$ cat src/rtl/cordic_div_pkg.sv
// Shared types and constants for the linear-vectoring CORDIC divider:
// front-end FSM states, the side-band record and the quotient scale.
package cordic_div_pkg;

  localparam int CDIV_DATA_WIDTH = 12;
  // z carries 2*DATA_WIDTH fractional bits; cordic_divider uses the same scale
  localparam int CDIV_Z_WIDTH    = 2 * CDIV_DATA_WIDTH;
  localparam int CDIV_SHIFT_W    = 5;
  localparam int CDIV_TAG_WIDTH  = 8;

  typedef enum logic [1:0] {
    ST_IDLE,
    ST_NORM,
    ST_ISSUE
  } state_t;

  typedef struct packed {
    logic                      valid;
    logic [CDIV_SHIFT_W-1:0]   shift;
    logic                      zero;
    logic                      sat;
    logic [CDIV_TAG_WIDTH-1:0] tag;
  } sb_t;

endpackage

$ cat src/rtl/cordic_sb_delay.sv
// Side-band delay line matching the latency of the CORDIC iteration stages.
// Only the valid bits are reset; payloads simply follow the data.
module cordic_sb_delay
  import cordic_div_pkg::*;
#(
  parameter int STAGES = 24
) (
  input  logic clk,
  input  logic rst,
  input  sb_t  sb_in,
  output sb_t  sb_out
);

  logic [STAGES-1:0] vld;
  sb_t               pay [STAGES];

  always_ff @(posedge clk) begin
    if (rst) begin
      vld <= '0;
    end else begin
      vld <= (vld << 1) | STAGES'(sb_in.valid);
    end
  end

  always_ff @(posedge clk) begin
    pay[0] <= sb_in;
    for (int i = 1; i < STAGES; i++) begin
      pay[i] <= pay[i-1];
    end
  end

  always_comb begin
    sb_out       = pay[STAGES-1];
    sb_out.valid = vld[STAGES-1];
  end

endmodule

$ cat src/rtl/cordic_div_prep.sv
// Operand front end for the CORDIC divider: accepts num/den, shifts the divisor
// left until it exceeds the numerator, then issues the stage-0 vector once.
module cordic_div_prep
  import cordic_div_pkg::*;
#(
  parameter int SUM_WIDTH  = 26,
  parameter int DATA_WIDTH = CDIV_DATA_WIDTH,
  parameter int STAGES     = 24,
  parameter int SHIFT_W    = CDIV_SHIFT_W,
  parameter int TAG_WIDTH  = CDIV_TAG_WIDTH
) (
  input  logic                    clk,
  input  logic                    rst,
  input  logic                    in_valid,
  output logic                    in_ready,
  input  logic [SUM_WIDTH-1:0]    num_i,
  input  logic [SUM_WIDTH-1:0]    den_i,
  input  logic [TAG_WIDTH-1:0]    tag_i,
  output logic [SUM_WIDTH:0]      a_o,
  output logic [SUM_WIDTH-1:0]    b_o,
  output logic [2*DATA_WIDTH-1:0] z_o,
  output logic                    issue_valid_o,
  output logic                    sb_valid_o,
  output logic [SHIFT_W-1:0]      sb_shift_o,
  output logic                    sb_zero_o,
  output logic                    sb_sat_o,
  output logic [TAG_WIDTH-1:0]    sb_tag_o
);

  state_t                 state, state_next;
  logic [SUM_WIDTH-1:0]   num_r, den_r;
  logic [SHIFT_W-1:0]     k;
  logic [TAG_WIDTH-1:0]   tag_r;
  logic                   zero_r, sat_r;
  logic                   den_is_zero, den_above, den_top;
  sb_t                    sb_in, sb_out;

  // NORM priority: zero divisor, already normalised, then saturation, else shift
  assign den_is_zero = (den_r == '0);
  assign den_above   = (den_r > num_r);
  assign den_top     = den_r[SUM_WIDTH-1];

  always_ff @(posedge clk) begin
    if (rst) begin
      state  <= ST_IDLE;
      num_r  <= '0;
      den_r  <= '0;
      k      <= '0;
      tag_r  <= '0;
      zero_r <= 1'b0;
      sat_r  <= 1'b0;
    end else begin
      state <= state_next;
      case (state)
        ST_IDLE: begin
          if (in_valid) begin
            num_r  <= num_i;
            den_r  <= den_i;
            tag_r  <= tag_i;
            k      <= '0;
            zero_r <= 1'b0;
            sat_r  <= 1'b0;
          end
        end
        ST_NORM: begin
          if (den_is_zero) begin
            zero_r <= 1'b1;
          end else if (den_above) begin
            k <= k;
          end else if (den_top) begin
            sat_r <= 1'b1;
          end else begin
            den_r <= {den_r[SUM_WIDTH-2:0], 1'b0};
            k     <= k + SHIFT_W'(1);
          end
        end
        default: begin
          k <= k;
        end
      endcase
    end
  end

  always_comb begin
    state_next    = state;
    in_ready      = 1'b0;
    issue_valid_o = 1'b0;
    case (state)
      ST_IDLE: begin
        in_ready = 1'b1;
        if (in_valid) state_next = ST_NORM;
      end
      ST_NORM: begin
        if (den_is_zero || den_above || den_top) state_next = ST_ISSUE;
      end
      ST_ISSUE: begin
        issue_valid_o = 1'b1;
        state_next    = ST_IDLE;
      end
      default: state_next = ST_IDLE;
    endcase
  end

  always_comb begin
    sb_in.valid = issue_valid_o;
    sb_in.shift = k;
    sb_in.zero  = zero_r;
    sb_in.sat   = sat_r;
    sb_in.tag   = tag_r;
  end

  cordic_sb_delay #(
    .STAGES (STAGES)
  ) u_sb_delay (
    .clk    (clk),
    .rst    (rst),
    .sb_in  (sb_in),
    .sb_out (sb_out)
  );

  assign a_o        = {1'b0, num_r};
  assign b_o        = den_r;
  assign z_o        = '0;
  assign sb_valid_o = sb_out.valid;
  assign sb_shift_o = sb_out.shift;
  assign sb_zero_o  = sb_out.zero;
  assign sb_sat_o   = sb_out.sat;
  assign sb_tag_o   = sb_out.tag;

endmodule

$ cat config.mk
export PLATFORM = asap7
export DESIGN_NAME = cordic_div_prep
export DESIGN_NICKNAME = d
export VERILOG_FILES = /design/src/rtl/cordic_div_pkg.sv /design/src/rtl/cordic_sb_delay.sv /design/src/rtl/cordic_div_prep.sv
export SDC_FILE = /design/constraint.sdc
export NUM_CORES = 1
export LEC_CHECK = 0
export BUFFER_PORTS_ARGS = -buffer_cell BUFx3_ASAP7_75t_R
export CORE_MARGIN = 2
export CORE_UTILIZATION = 50
export CORNER = TC
export CTS_CLUSTER_SIZE = 20
export DETAILED_ROUTE_END_ITERATION = 6
export GPL_TIMING_DRIVEN = 0
export PLACE_DENSITY = 0.81
export SLEW_MARGIN = 20
export SYNTH_ARGS = -nofsm -noshare
export SYNTH_HDL_FRONTEND = slang
export SYNTH_SLANG_ARGS = --single-unit
export TNS_END_PERCENT = 5
$ cat constraint.sdc
# times in ps, capacitances in fF
create_clock -name clk -period 330 [get_ports clk]
set_input_delay 16.5 -clock clk [delete_from_list [all_inputs] [get_ports clk]]
set_output_delay 16.5 -clock clk [all_outputs]
set_load 10 [all_outputs]
==> metrics, run 1 <==
run status finished with violations; failing checks negative setup slack; die width ~24 um; clock skew approximately 9.0 ps; final hold vios 0; Clock power frac 0.317; CTS sink cnt 453; final setup violating endpoints 34; M3 wire len about 1700 um; Internal 2.76 mW; Die H ~24 um; Finished Core Util 0.635; cell area after synthesis ~190 um^2; Switching Share 0.261; Peak VDD IR ~5.4 mV; hold crit path type in2reg; final cell count without fillers around 1900; fmax about 2600 MHz; post-route cell area between 200 and 250 um^2; Clock Tree Buf Depth 3; Hold Path Depth 6; Hold Path Origin in_valid; DR iter-0 viols roughly 270; sequential fraction of design power 0.498; Buffers on Ports 130; IO Pins approximately 160; wl on M2 between 1000 and 1500 um; H-tree depth 2; WHS Endpoint k[1]; slack of the worst reg-to-reg path -48 ps; Fill cells approximately 1600; first-pass GRT wire length about 5400 um; GRT overflow 0; WL per Instance roughly 1.8 um; Placed Cells around 1600; Site Rows 72; clock latency on the worst-skew pair roughly 100 ps; share of cells above drive strength 1 0.392; final worst path period share 1.14; hpwl dp roughly 2000 um; n_diodes 0; yosys warns 1; slew margin rel. 0.753; via-per-instance ratio ~6; crit start category register; total CTS buffers 48; most used flip-flop cell after synthesis DFFHQNx1; NetSw 976 uW; initial core utilization 0.506; max cap viols 0; detailed-route via count ~12000; floorplan core area roughly 380 um^2; Pre-antenna DRT Iters 4; Worst Reg-to-Reg Cells 9; FF+latch count, synth ~450; DR DRC count 0; DIE AREA about 560 um^2; fraction of power consumed by combinational cells 0.185; worst r2r src b_o[5]; CP endpoint kind register; Worst Slack Setup Final -47.8 ps; ANT nets after route 0; unrepaired setup endpoints after global routing yes; Avg Inst Size Synth ~0.15 um^2; vias in the first global route between 10000 and 15000; Reg-to-Reg End b_o[7]; power density over the cells around 15000 nW/um^2; CP Class reg2reg; Slew Limit Fails 0; Final nets approximately 1800; Distinct cells, synth 39; Tmin final 378 ps; Placement Cell Area between 200 and 250 um^2; Post-synth ARST share 0; Slew @ Worst Pin between 70 and 80 ps; worst-path fanout max 10; P&R area growth vs syn 25.5%; Critical Path RT 410 ps; placer congestion estimate between 0.5 and 0.6; CTS tree done; Leakage Power 207 nW; largest net degree at the start of global routing 14; clk root buf BUFx4; Reg clk slew, reported paths 18 ps; register area share after synthesis 0.687; total wire length between 3000 and 4000 um; gr usage total 0.0723; M4 routed WL between 500 and 600 um; total power 3.74 mW; Post-Synthesis Cells 1264; crit path DAT ~460 ps
worst max path at each step:
stage	to	start	depth (start not counted)	slack, ps
finish	b_o[7]	b_o[5]	9	-48
global route	b_o[14]	b_o[4]	10	-49
CTS	k[4]	b_o[4]	10	-31
detailed placement	b_o[18]	b_o[15]	10	-49
global placement	b_o[19]	b_o[15]	10	-47
floorplan	k[4]	b_o[15]	9	-22
critical path, stage by stage, from the launching register on:
cell,delay [ps]
DFFHQNx1,70
XNOR2x2,43
OA211x2,40
AND4x1,22
AO221x1,29
OA21x2,29
OA21x2,37
BUFx6f,27
OA211x2,35
AOI211x1,19
registers in the layout, summed over array words and instances (netlist names):
signal,cells
b_o,26
k,5
num_r,26
sat_r,1
state,2
tag_r,8
u_sb_delay.pay,360
u_sb_delay.vld,24
zero_r,1
power groups by stage:
| stage | clock network (mW) | registers [mW] | logic [mW] |
|---|---|---|---|
| finish | 1.18 | 1.86 | 0.692 |
| global route | 1.25 | 1.86 | 0.710 |
| CTS | 1.20 | 1.86 | 0.666 |
| detailed placement | 0 | 1.92 | 0.567 |
| global placement | 0 | 1.92 | 0.560 |
| floorplan | 0 | 1.91 | 0.460 |
synth_stat cells (3+ instances only):
master | n | area share
DFFHQNx1 | 453 | 0.69
INVx1 | 430 | 0.098
OA211x2 | 70 | 0.042
BUFx2 | 61 | 0.023
AO21x1 | 36 | 0.016
AND3x1 | 29 | 0.013
NOR2x1 | 28 | 0.013
AOI211x1 | 26 | 0.024
AOI21x1 | 25 | 0.015
AND2x2 | 13 | 0.0059
XNOR2x2 | 12 | 0.010
NAND2x1 | 9 | 0.0041
AO22x1 | 8 | 0.0055
OA21x2 | 8 | 0.0042
AND4x1 | 7 | 0.0037
AND5x1 | 5 | 0.0030
OR2x2 | 5 | 0.0023
AO221x1 | 4 | 0.0030
MAJx2 | 4 | 0.0027
OAI21x1 | 4 | 0.0024
AO32x1 | 3 | 0.0018
OR5x1 | 3 | 0.0018
layout by cell type (no fill, tap or decap), drive strengths merged, types with 8 or more instances in the layout:
cell,netlist,final
AND2,13,13
AND3,29,29
AO21,37,37
AO22,8,8
AOI21,25,25
AOI211,26,26
BUF,66,543
DFFHQN,453,453
INV,431,434
NAND2,9,9
NOR2,28,28
OA21,8,8
OA211,70,70
TIELO,1,25
XNOR2,13,13
logic make-up after synthesis:
logic type	share of synthesized area
and+or+nand+nor	0.0509
buffers and inverters	0.126
AOI/OAI and AO/OA	0.122
xor gates and xnor gates	0.0109
adders and majority gates	0.00273
DFF	0.687
other	0.000228
layout make-up:
cell class                      instances  area (um^2)  area share
Buffer                                 66         5.57      0.0231
Timing Repair Buffer                  397         31.2       0.129
Inverter                              431         19.3      0.0798
Clock buffer                           80         11.7      0.0485
Sequential cell                       453          132       0.548
Tie cell                               25         1.09     0.00453
Clock inverter                          3        0.262     0.00109
Tap cell                              144         4.20      0.0174
Multi-Input combinational cell        313         35.9       0.149
repair_timing:
item | CTS | global route
resized for setup | 7 | 2
hold buffers | 244 | 0
setup buffers | 21 | 1
endpoints found under the hold margin | 76 | 0
setup endpoints to repair | 34 | 35
gates cloned | 1 | 0
pin swaps | 10 | 4
through the flow:
stage	TNS [ps]	hold slack [ps]	worst slack, ps
3_3_place_gp	-1314	42.4	-47.0
3_5_place_dp	-1399	42.7	-49.0
6_report	-1281	5.53	-47.8
5_1_grt	-1373	2.61	-49.1
4_1_cts	-891	1.97	-30.6
2_1_floorplan	-562	24.9	-21.9
metal layers:
| layer | track usage | up-vias | share of wire |
|---|---|---|---|
| M1 | - | 4640 | - |
| M2 | 0.132 | 5881 | 0.30 |
| M3 | 0.155 | 925 | 0.49 |
| M4 | 0.0417 | 181 | 0.16 |
| M5 | 0.0233 | 4 | 0.041 |
| M6 | 0.00109 | 2 | 0.0015 |
| M7 | 0 | - | 0 |
(Power assumes the default switching activity.)
==> inputs of run 2 (changes only) <==
--- a/config.mk
+++ b/config.mk
@@ -13,6 +13,7 @@
 export DETAILED_ROUTE_END_ITERATION = 6
 export GPL_TIMING_DRIVEN = 0
 export PLACE_DENSITY = 0.81
+export RECOVER_POWER = 25
 export SLEW_MARGIN = 20
 export SYNTH_ARGS = -nofsm -noshare
 export SYNTH_HDL_FRONTEND = slang
==> constraint.sdc (replaced) <==
# times in ps, capacitances in fF
create_clock -name clk -period 330 [get_ports clk]
set_input_delay 33 -clock clk [delete_from_list [all_inputs] [get_ports clk]]
set_output_delay 33 -clock clk [all_outputs]
set_load 10 [all_outputs]
==> run 2 against run 1 <==
The run still ends with negative setup slack unresolved. Sequential cell count is the same. First-iteration DRC count is 2.6% higher. Worst hold slack improved by 1.1 ps. Die area is the same. Critical path type unchanged. Critical endpoint is now b_o[13].
==> metrics, run 2 (synthesized netlist as in run 1, its figures left out) <==
Buffers on Ports 130 (unchanged); vias in the first global route 10700 (-4.9%); Reg clk slew, reported paths 18 ps (about the same); WL per Instance 1.68 um (-5.2%); commonest non-fill, non-tap cells in the layout 452 x DFFHQNx1, 405 x INVx1, 259 x BUFx2; n_diodes 0 (unchanged); GRT M3 Usage 0.142 (-0.0126); Clock Tree Buf Depth 3 (unchanged); initial core utilization 0.506 (unchanged); DIE AREA 557 um^2 (unchanged); P&R area growth vs syn 23.3%; hold crit path type in2reg; Leakage Power 203 nW (-1.9%); final worst path period share 1.13 (-0.0181); gr usage total 0.0671 (-0.00520); total CTS buffers 48 (unchanged); die width 23.6 um (unchanged); gr busiest metal M3; run status finished with violations; M2 usage 0.125 (-0.00733); ANT nets after route 0 (unchanged); M4 Use GR 0.0409 (-0.000760); M3 wire len 1520 um (-9.6%); power density over the cells 15700 nW/um^2 (+1.2%); commonest non-fill, non-tap cell in the layout DFFHQNx1; crit path DAT 453 ps (-5 ps); worst-path fanout max 10 (unchanged); detailed-route via count 11000 (-5.7%); floorplan core area 380 um^2 (unchanged); Placed Cells 1562 (unchanged); crit start category register; via-per-instance ratio 5.93 (-2.6%); Tmin final 372 ps (-5.98 ps); failing checks negative setup slack; share of cells above drive strength 1 0.370 (-0.0217); DR DRC count 0 (unchanged); CTS tree done; final cell count without fillers 1851 (-3.2%); CP Class reg2reg; Worst Slack Setup Final -41.8 ps (+5.98 ps); CP endpoint kind register; H-tree depth 2 (unchanged); clock skew 8.78 ps (-0.246 ps); Die H 23.6 um (unchanged); Slew Limit Fails 0 (unchanged); Pre-antenna DRT Iters 4 (unchanged); M4 routed WL 492 um (-8.7%); largest net degree at the start of global routing 14 (unchanged); first-pass GRT wire length 5010 um (-6.6%); IO Pins 158 (unchanged); fmax 2690 MHz (+1.6%); Finished Core Util 0.624 (-0.0113); placer congestion estimate 0.590 (unchanged); hpwl dp 1970 um (unchanged); Critical Path RT 411 ps (about the same); wl on M2 983 um (-4.7%); max cap viols 0 (unchanged); Fill cells 1597 (+2.9%); final hold vios 0 (unchanged); DR iter-0 viols 278 (+2.6%); slew margin rel. 0.740 (-0.0125); register name with the most flops u_sb_delay.pay; Hold WS 6.67 ps (+1.15 ps); Slew @ Worst Pin 83.1 ps (+4.00 ps); Peak VDD IR 5.39 mV (-0.66%); final setup violating endpoints 34 (unchanged); total wire length 3120 um (-8.2%); CTS sink cnt 453 (unchanged); GRT overflow 0 (unchanged); number of flip-flops under the largest register name 360 (unchanged); clk root buf BUFx4; clock latency on the worst-skew pair 102 ps (about the same); Site Rows 72 (unchanged); unrepaired setup endpoints after global routing yes; Final nets 1737 (-3.4%)
-- run 2: changes by cell type in the layout (fill, tap and decap cells not counted), sizes merged --
cell  before  now
BUF      543  482
-- run 2: final cells by class --
type / count / area, um^2 / share of cell area
clock buffers: 80 / 11.7 / 0.0494
plain buffers: 66 / 5.57 / 0.0235
inverters: 431 / 19.3 / 0.0813
multi-input cells: 313 / 36.0 / 0.152
well taps: 144 / 4.20 / 0.0177
repair buffers: 336 / 26.7 / 0.113
clock inverters: 3 / 0.262 / 0.00111
tie cells: 25 / 1.09 / 0.00461
flip-flops and latches: 453 / 132 / 0.558
-- run 2: stage by stage --
stage | setup WS [ps] | instance area (um^2) | power, mW | TNS, ps
6_report | -41.8 | 237 | 3.72 | -1200
5_1_grt | -44.0 | 237 | 3.80 | -1315
4_1_cts | -30.6 | 237 | 3.71 | -891
3_5_place_dp | -49.0 | 209 | 2.49 | -1399
3_3_place_gp | -47.0 | 209 | 2.48 | -1314
2_1_floorplan | -21.9 | 194 | 2.37 | -562
-- run 2: timing repair --
item | 4_1_cts | 5_1_grt
hold buffers | 182 | 1
setup buffers | 21 | 1
setup endpoints to repair | 35 | 35
pin swaps | 10 | 5
gates cloned | 1 | 0
hold endpoints to repair | 75 | 1
resized for setup | 8 | 3
-- run 2: worst paths after layout --
check	from	end	slack (ps)	cells after the start
min reg2reg	u_sb_delay.pay[12][0]	u_sb_delay.pay[13][0]	34	1
max reg2reg	b_o[9]	b_o[13]	-42	9
max	b_o[9]	b_o[13]	-42	9
min	in_valid	k[1]	7	5
-- run 2: where the power goes --
group | internal, mW | switching, mW | leakage (nW)
Clock | 0.656 | 0.527 | 15.6
Sequential | 1.81 | 0.0531 | 101
Combinational | 0.291 | 0.381 | 86.5
Total | 2.75 | 0.961 | 203
-- run 2: critical path: stages (launching register included) --
cell and delay (ps):
DFFHQNx1 67, XNOR2x2 42, OA211x2 41, AND4x1 24, AO221x1 29, OA21x2 29
OA21x2 37, BUFx6f 27, OA211x2 35, AOI211x1 16
-- run 2: layer usage --
layer / share of wire / vias up
M1: - / 4518
M2: 0.32 / 5527
M3: 0.49 / 761
M4: 0.16 / 166
M5: 0.039 / 0
M6: 0 / 0
M7: 0 / -
==> inputs of run 3 (changes only) <==
--- a/config.mk
+++ b/config.mk
@@ -9,6 +9,7 @@
 export CORE_MARGIN = 2
 export CORE_UTILIZATION = 50
 export CORNER = TC
+export CTS_BUF_LIST = BUFx8_ASAP7_75t_R
 export CTS_CLUSTER_SIZE = 20
 export DETAILED_ROUTE_END_ITERATION = 6
 export GPL_TIMING_DRIVEN = 0
==> run 3 against run 2 <==
The flow still finishes with violations (negative setup slack). Sequential power is essentially flat. Cell area is 2.2% lower. Die area stayed put. Critical path depth is the same. Power is 1.9% lower. Maximum frequency up 1.7%. Largest power group unchanged. Highest routed layer unchanged.
==> metrics, run 3 (synthesized netlist as in run 1, its figures left out) <==
power density over the cells 15700 nW/um^2 (+0.26%); CP Class reg2reg; CTS tree done; Slew @ Worst Pin 80.5 ps (-2.52 ps); slack of the worst reg-to-reg path -36 ps (+6 ps); critical path depth in cells 9 (unchanged); detailed-route via count 10600 (-3.8%); total CTS buffers 48 (unchanged); via-per-instance ratio 5.90 (-0.42%); worst-path fanout max 10 (unchanged); Worst Slack Setup Final -35.6 ps (+6.21 ps); WHS Endpoint k[4]; DR DRC count 0 (unchanged); gr usage total 0.0646 (-0.00251); die width 23.6 um (unchanged); crit path DAT 433 ps (-20 ps); GRT overflow 0 (unchanged); register name with the most flops u_sb_delay.pay; DIE AREA 557 um^2 (unchanged); Buffers on Ports 130 (unchanged); H-tree depth 2 (unchanged); P&R area growth vs syn 20.7%; number of flip-flops under the largest register name 360 (unchanged); worst r2r src b_o[5]; Die H 23.6 um (unchanged); Internal 2.70 mW (-2.1%); Finished Core Util 0.610 (-0.0134); Pre-antenna DRT Iters 4 (unchanged); final setup violating endpoints 34 (unchanged); Tmin final 366 ps (-6.21 ps); ANT nets after route 0 (unchanged); delay-heaviest family, CP compound AO/OA/AOI/OAI gates; Crit path largest cell delay 70 ps (+3 ps); Site Rows 72 (unchanged); sequential fraction of design power 0.511 (+0.010); CTS sink cnt 453 (unchanged); crit start category register; fraction of power consumed by combinational cells 0.175 (-0.006); dpl ws -49.0 ps (unchanged); hpwl dp 1970 um (unchanged); Hold WS 6.78 ps (+0.106 ps); wl on M2 946 um (-3.8%); critical path buffer and inverter count 1 (unchanged); hold crit path type in2reg; max cap viols 0 (unchanged); final worst path period share 1.11 (-0.0188); Reg clk slew, reported paths 17 ps (about the same); Final nets 1674 (-3.6%); WL per Instance 1.66 um (-1.1%); DR iter-0 viols 237 (-15%); IO Pins 158 (unchanged); initial core utilization 0.506 (unchanged); unrepaired setup endpoints after global routing yes; vias in the first global route 10300 (-4.2%); n_diodes 0 (unchanged); clk root buf BUFx8; Critical Path RT 397 ps (-14 ps); floorplan core area 380 um^2 (unchanged); fmax 2740 MHz (+1.7%); NetSw 947 uW (-1.4%); slowest CP cell DFFHQNx1; failing checks negative setup slack; slew margin rel. 0.748 (+0.00788); first-pass GRT wire length 4810 um (-4.0%); clock latency on the worst-skew pair 85 ps (-17 ps); total power 3.64 mW (-1.9%); commonest non-fill, non-tap cell in the layout DFFHQNx1; total wire length 2980 um (-4.5%); Reg-to-Reg End b_o[9]; Switching Share 0.260 (+0.00123); Leakage Power 197 nW (-2.9%); placer congestion estimate 0.590 (unchanged); Hold Path Origin rst; clock skew 5.99 ps (-2.78 ps); Worst Reg-to-Reg Cells 9 (unchanged); largest net degree at the start of global routing 14 (unchanged); commonest non-fill, non-tap cells in the layout 452 x DFFHQNx1, 423 x INVx1, 178 x BUFx2; Clock Tree Buf Depth 3 (unchanged); CP endpoint kind register; CP Cell Sequence XNOR2x2 -> OA211x2 -> AND4x1 -> AO221x1 -> OA21x2 -> OA21x2 -> BUFx6f -> OA211x2 -> AOI211x1; Slew Limit Fails 0 (unchanged); Clock power frac 0.314 (-0.004); share of cells above drive strength 1 0.336 (-0.0345); M3 wire len 1430 um (-5.7%); M4 routed WL 483 um (-1.8%); Peak VDD IR 5.31 mV (-1.5%); final hold vios 0 (unchanged); run status finished with violations; Hold Path Depth 4 (-1)
## run 3: routing by layer
layer	vias to the layer above	part of all wire	track usage
M7	-	0	0
M6	0	0	0
M5	0	0.039	0.0189
M4	148	0.16	0.0443
M3	703	0.48	0.135
M2	5311	0.32	0.118
M1	4392	-	-
## run 3: metrics by stage
stage / instance area (um^2) / TNS [ps] / instances
final: 232 / -1031 / 1788
after global routing: 232 / -1184 / 1788
after CTS: 232 / -835 / 1786
after detailed placement: 209 / -1399 / 1562
after global placement: 209 / -1314 / 1562
after floorplan: 194 / -562 / 1288
## run 3: power groups by stage
stage               combinational, mW  clock [mW]  sequential [mW]
floorplan                       0.460           0             1.91
global placement                0.560           0             1.92
detailed placement              0.567           0             1.92
CTS                             0.626        1.16             1.86
global route                    0.659        1.21             1.86
finish                          0.639        1.14             1.86
## run 3: worst register-to-register path, stage delays in order, from the launching register on
cell      delay (ps)
DFFHQNx1          70
XNOR2x2           42
OA211x2           39
AND4x1            21
AO221x1           28
OA21x2            29
OA21x2            38
BUFx6f            26
OA211x2           36
AOI211x1          17
## run 3: worst max path at each step
stage,start,slack [ps],to
floorplan,b_o[15],-22,k[4]
global placement,b_o[15],-47,b_o[19]
detailed placement,b_o[15],-49,b_o[18]
CTS,b_o[4],-29,k[4]
global route,b_o[4],-39,b_o[18]
finish,b_o[5],-36,b_o[9]
## run 3: area by class of cell
class	instances	area [um^2]
buffer	66	5.57
clock buffer	59	10.3
clock inverter	24	1.28
fill	1654	148
inverter	431	19.3
multi-input combinational	313	35.9
sequential	453	132
tap	144	4.20
tie	25	1.09
timing repair buffer	273	22.1
## run 3: repair_timing
action	CTS	global route
hold buffers	120	0
gates cloned	1	0
setup buffers	20	2
pin swaps	9	4
gates resized for setup	7	3
endpoints found under the hold margin	62	0
setup endpoints to repair	34	35
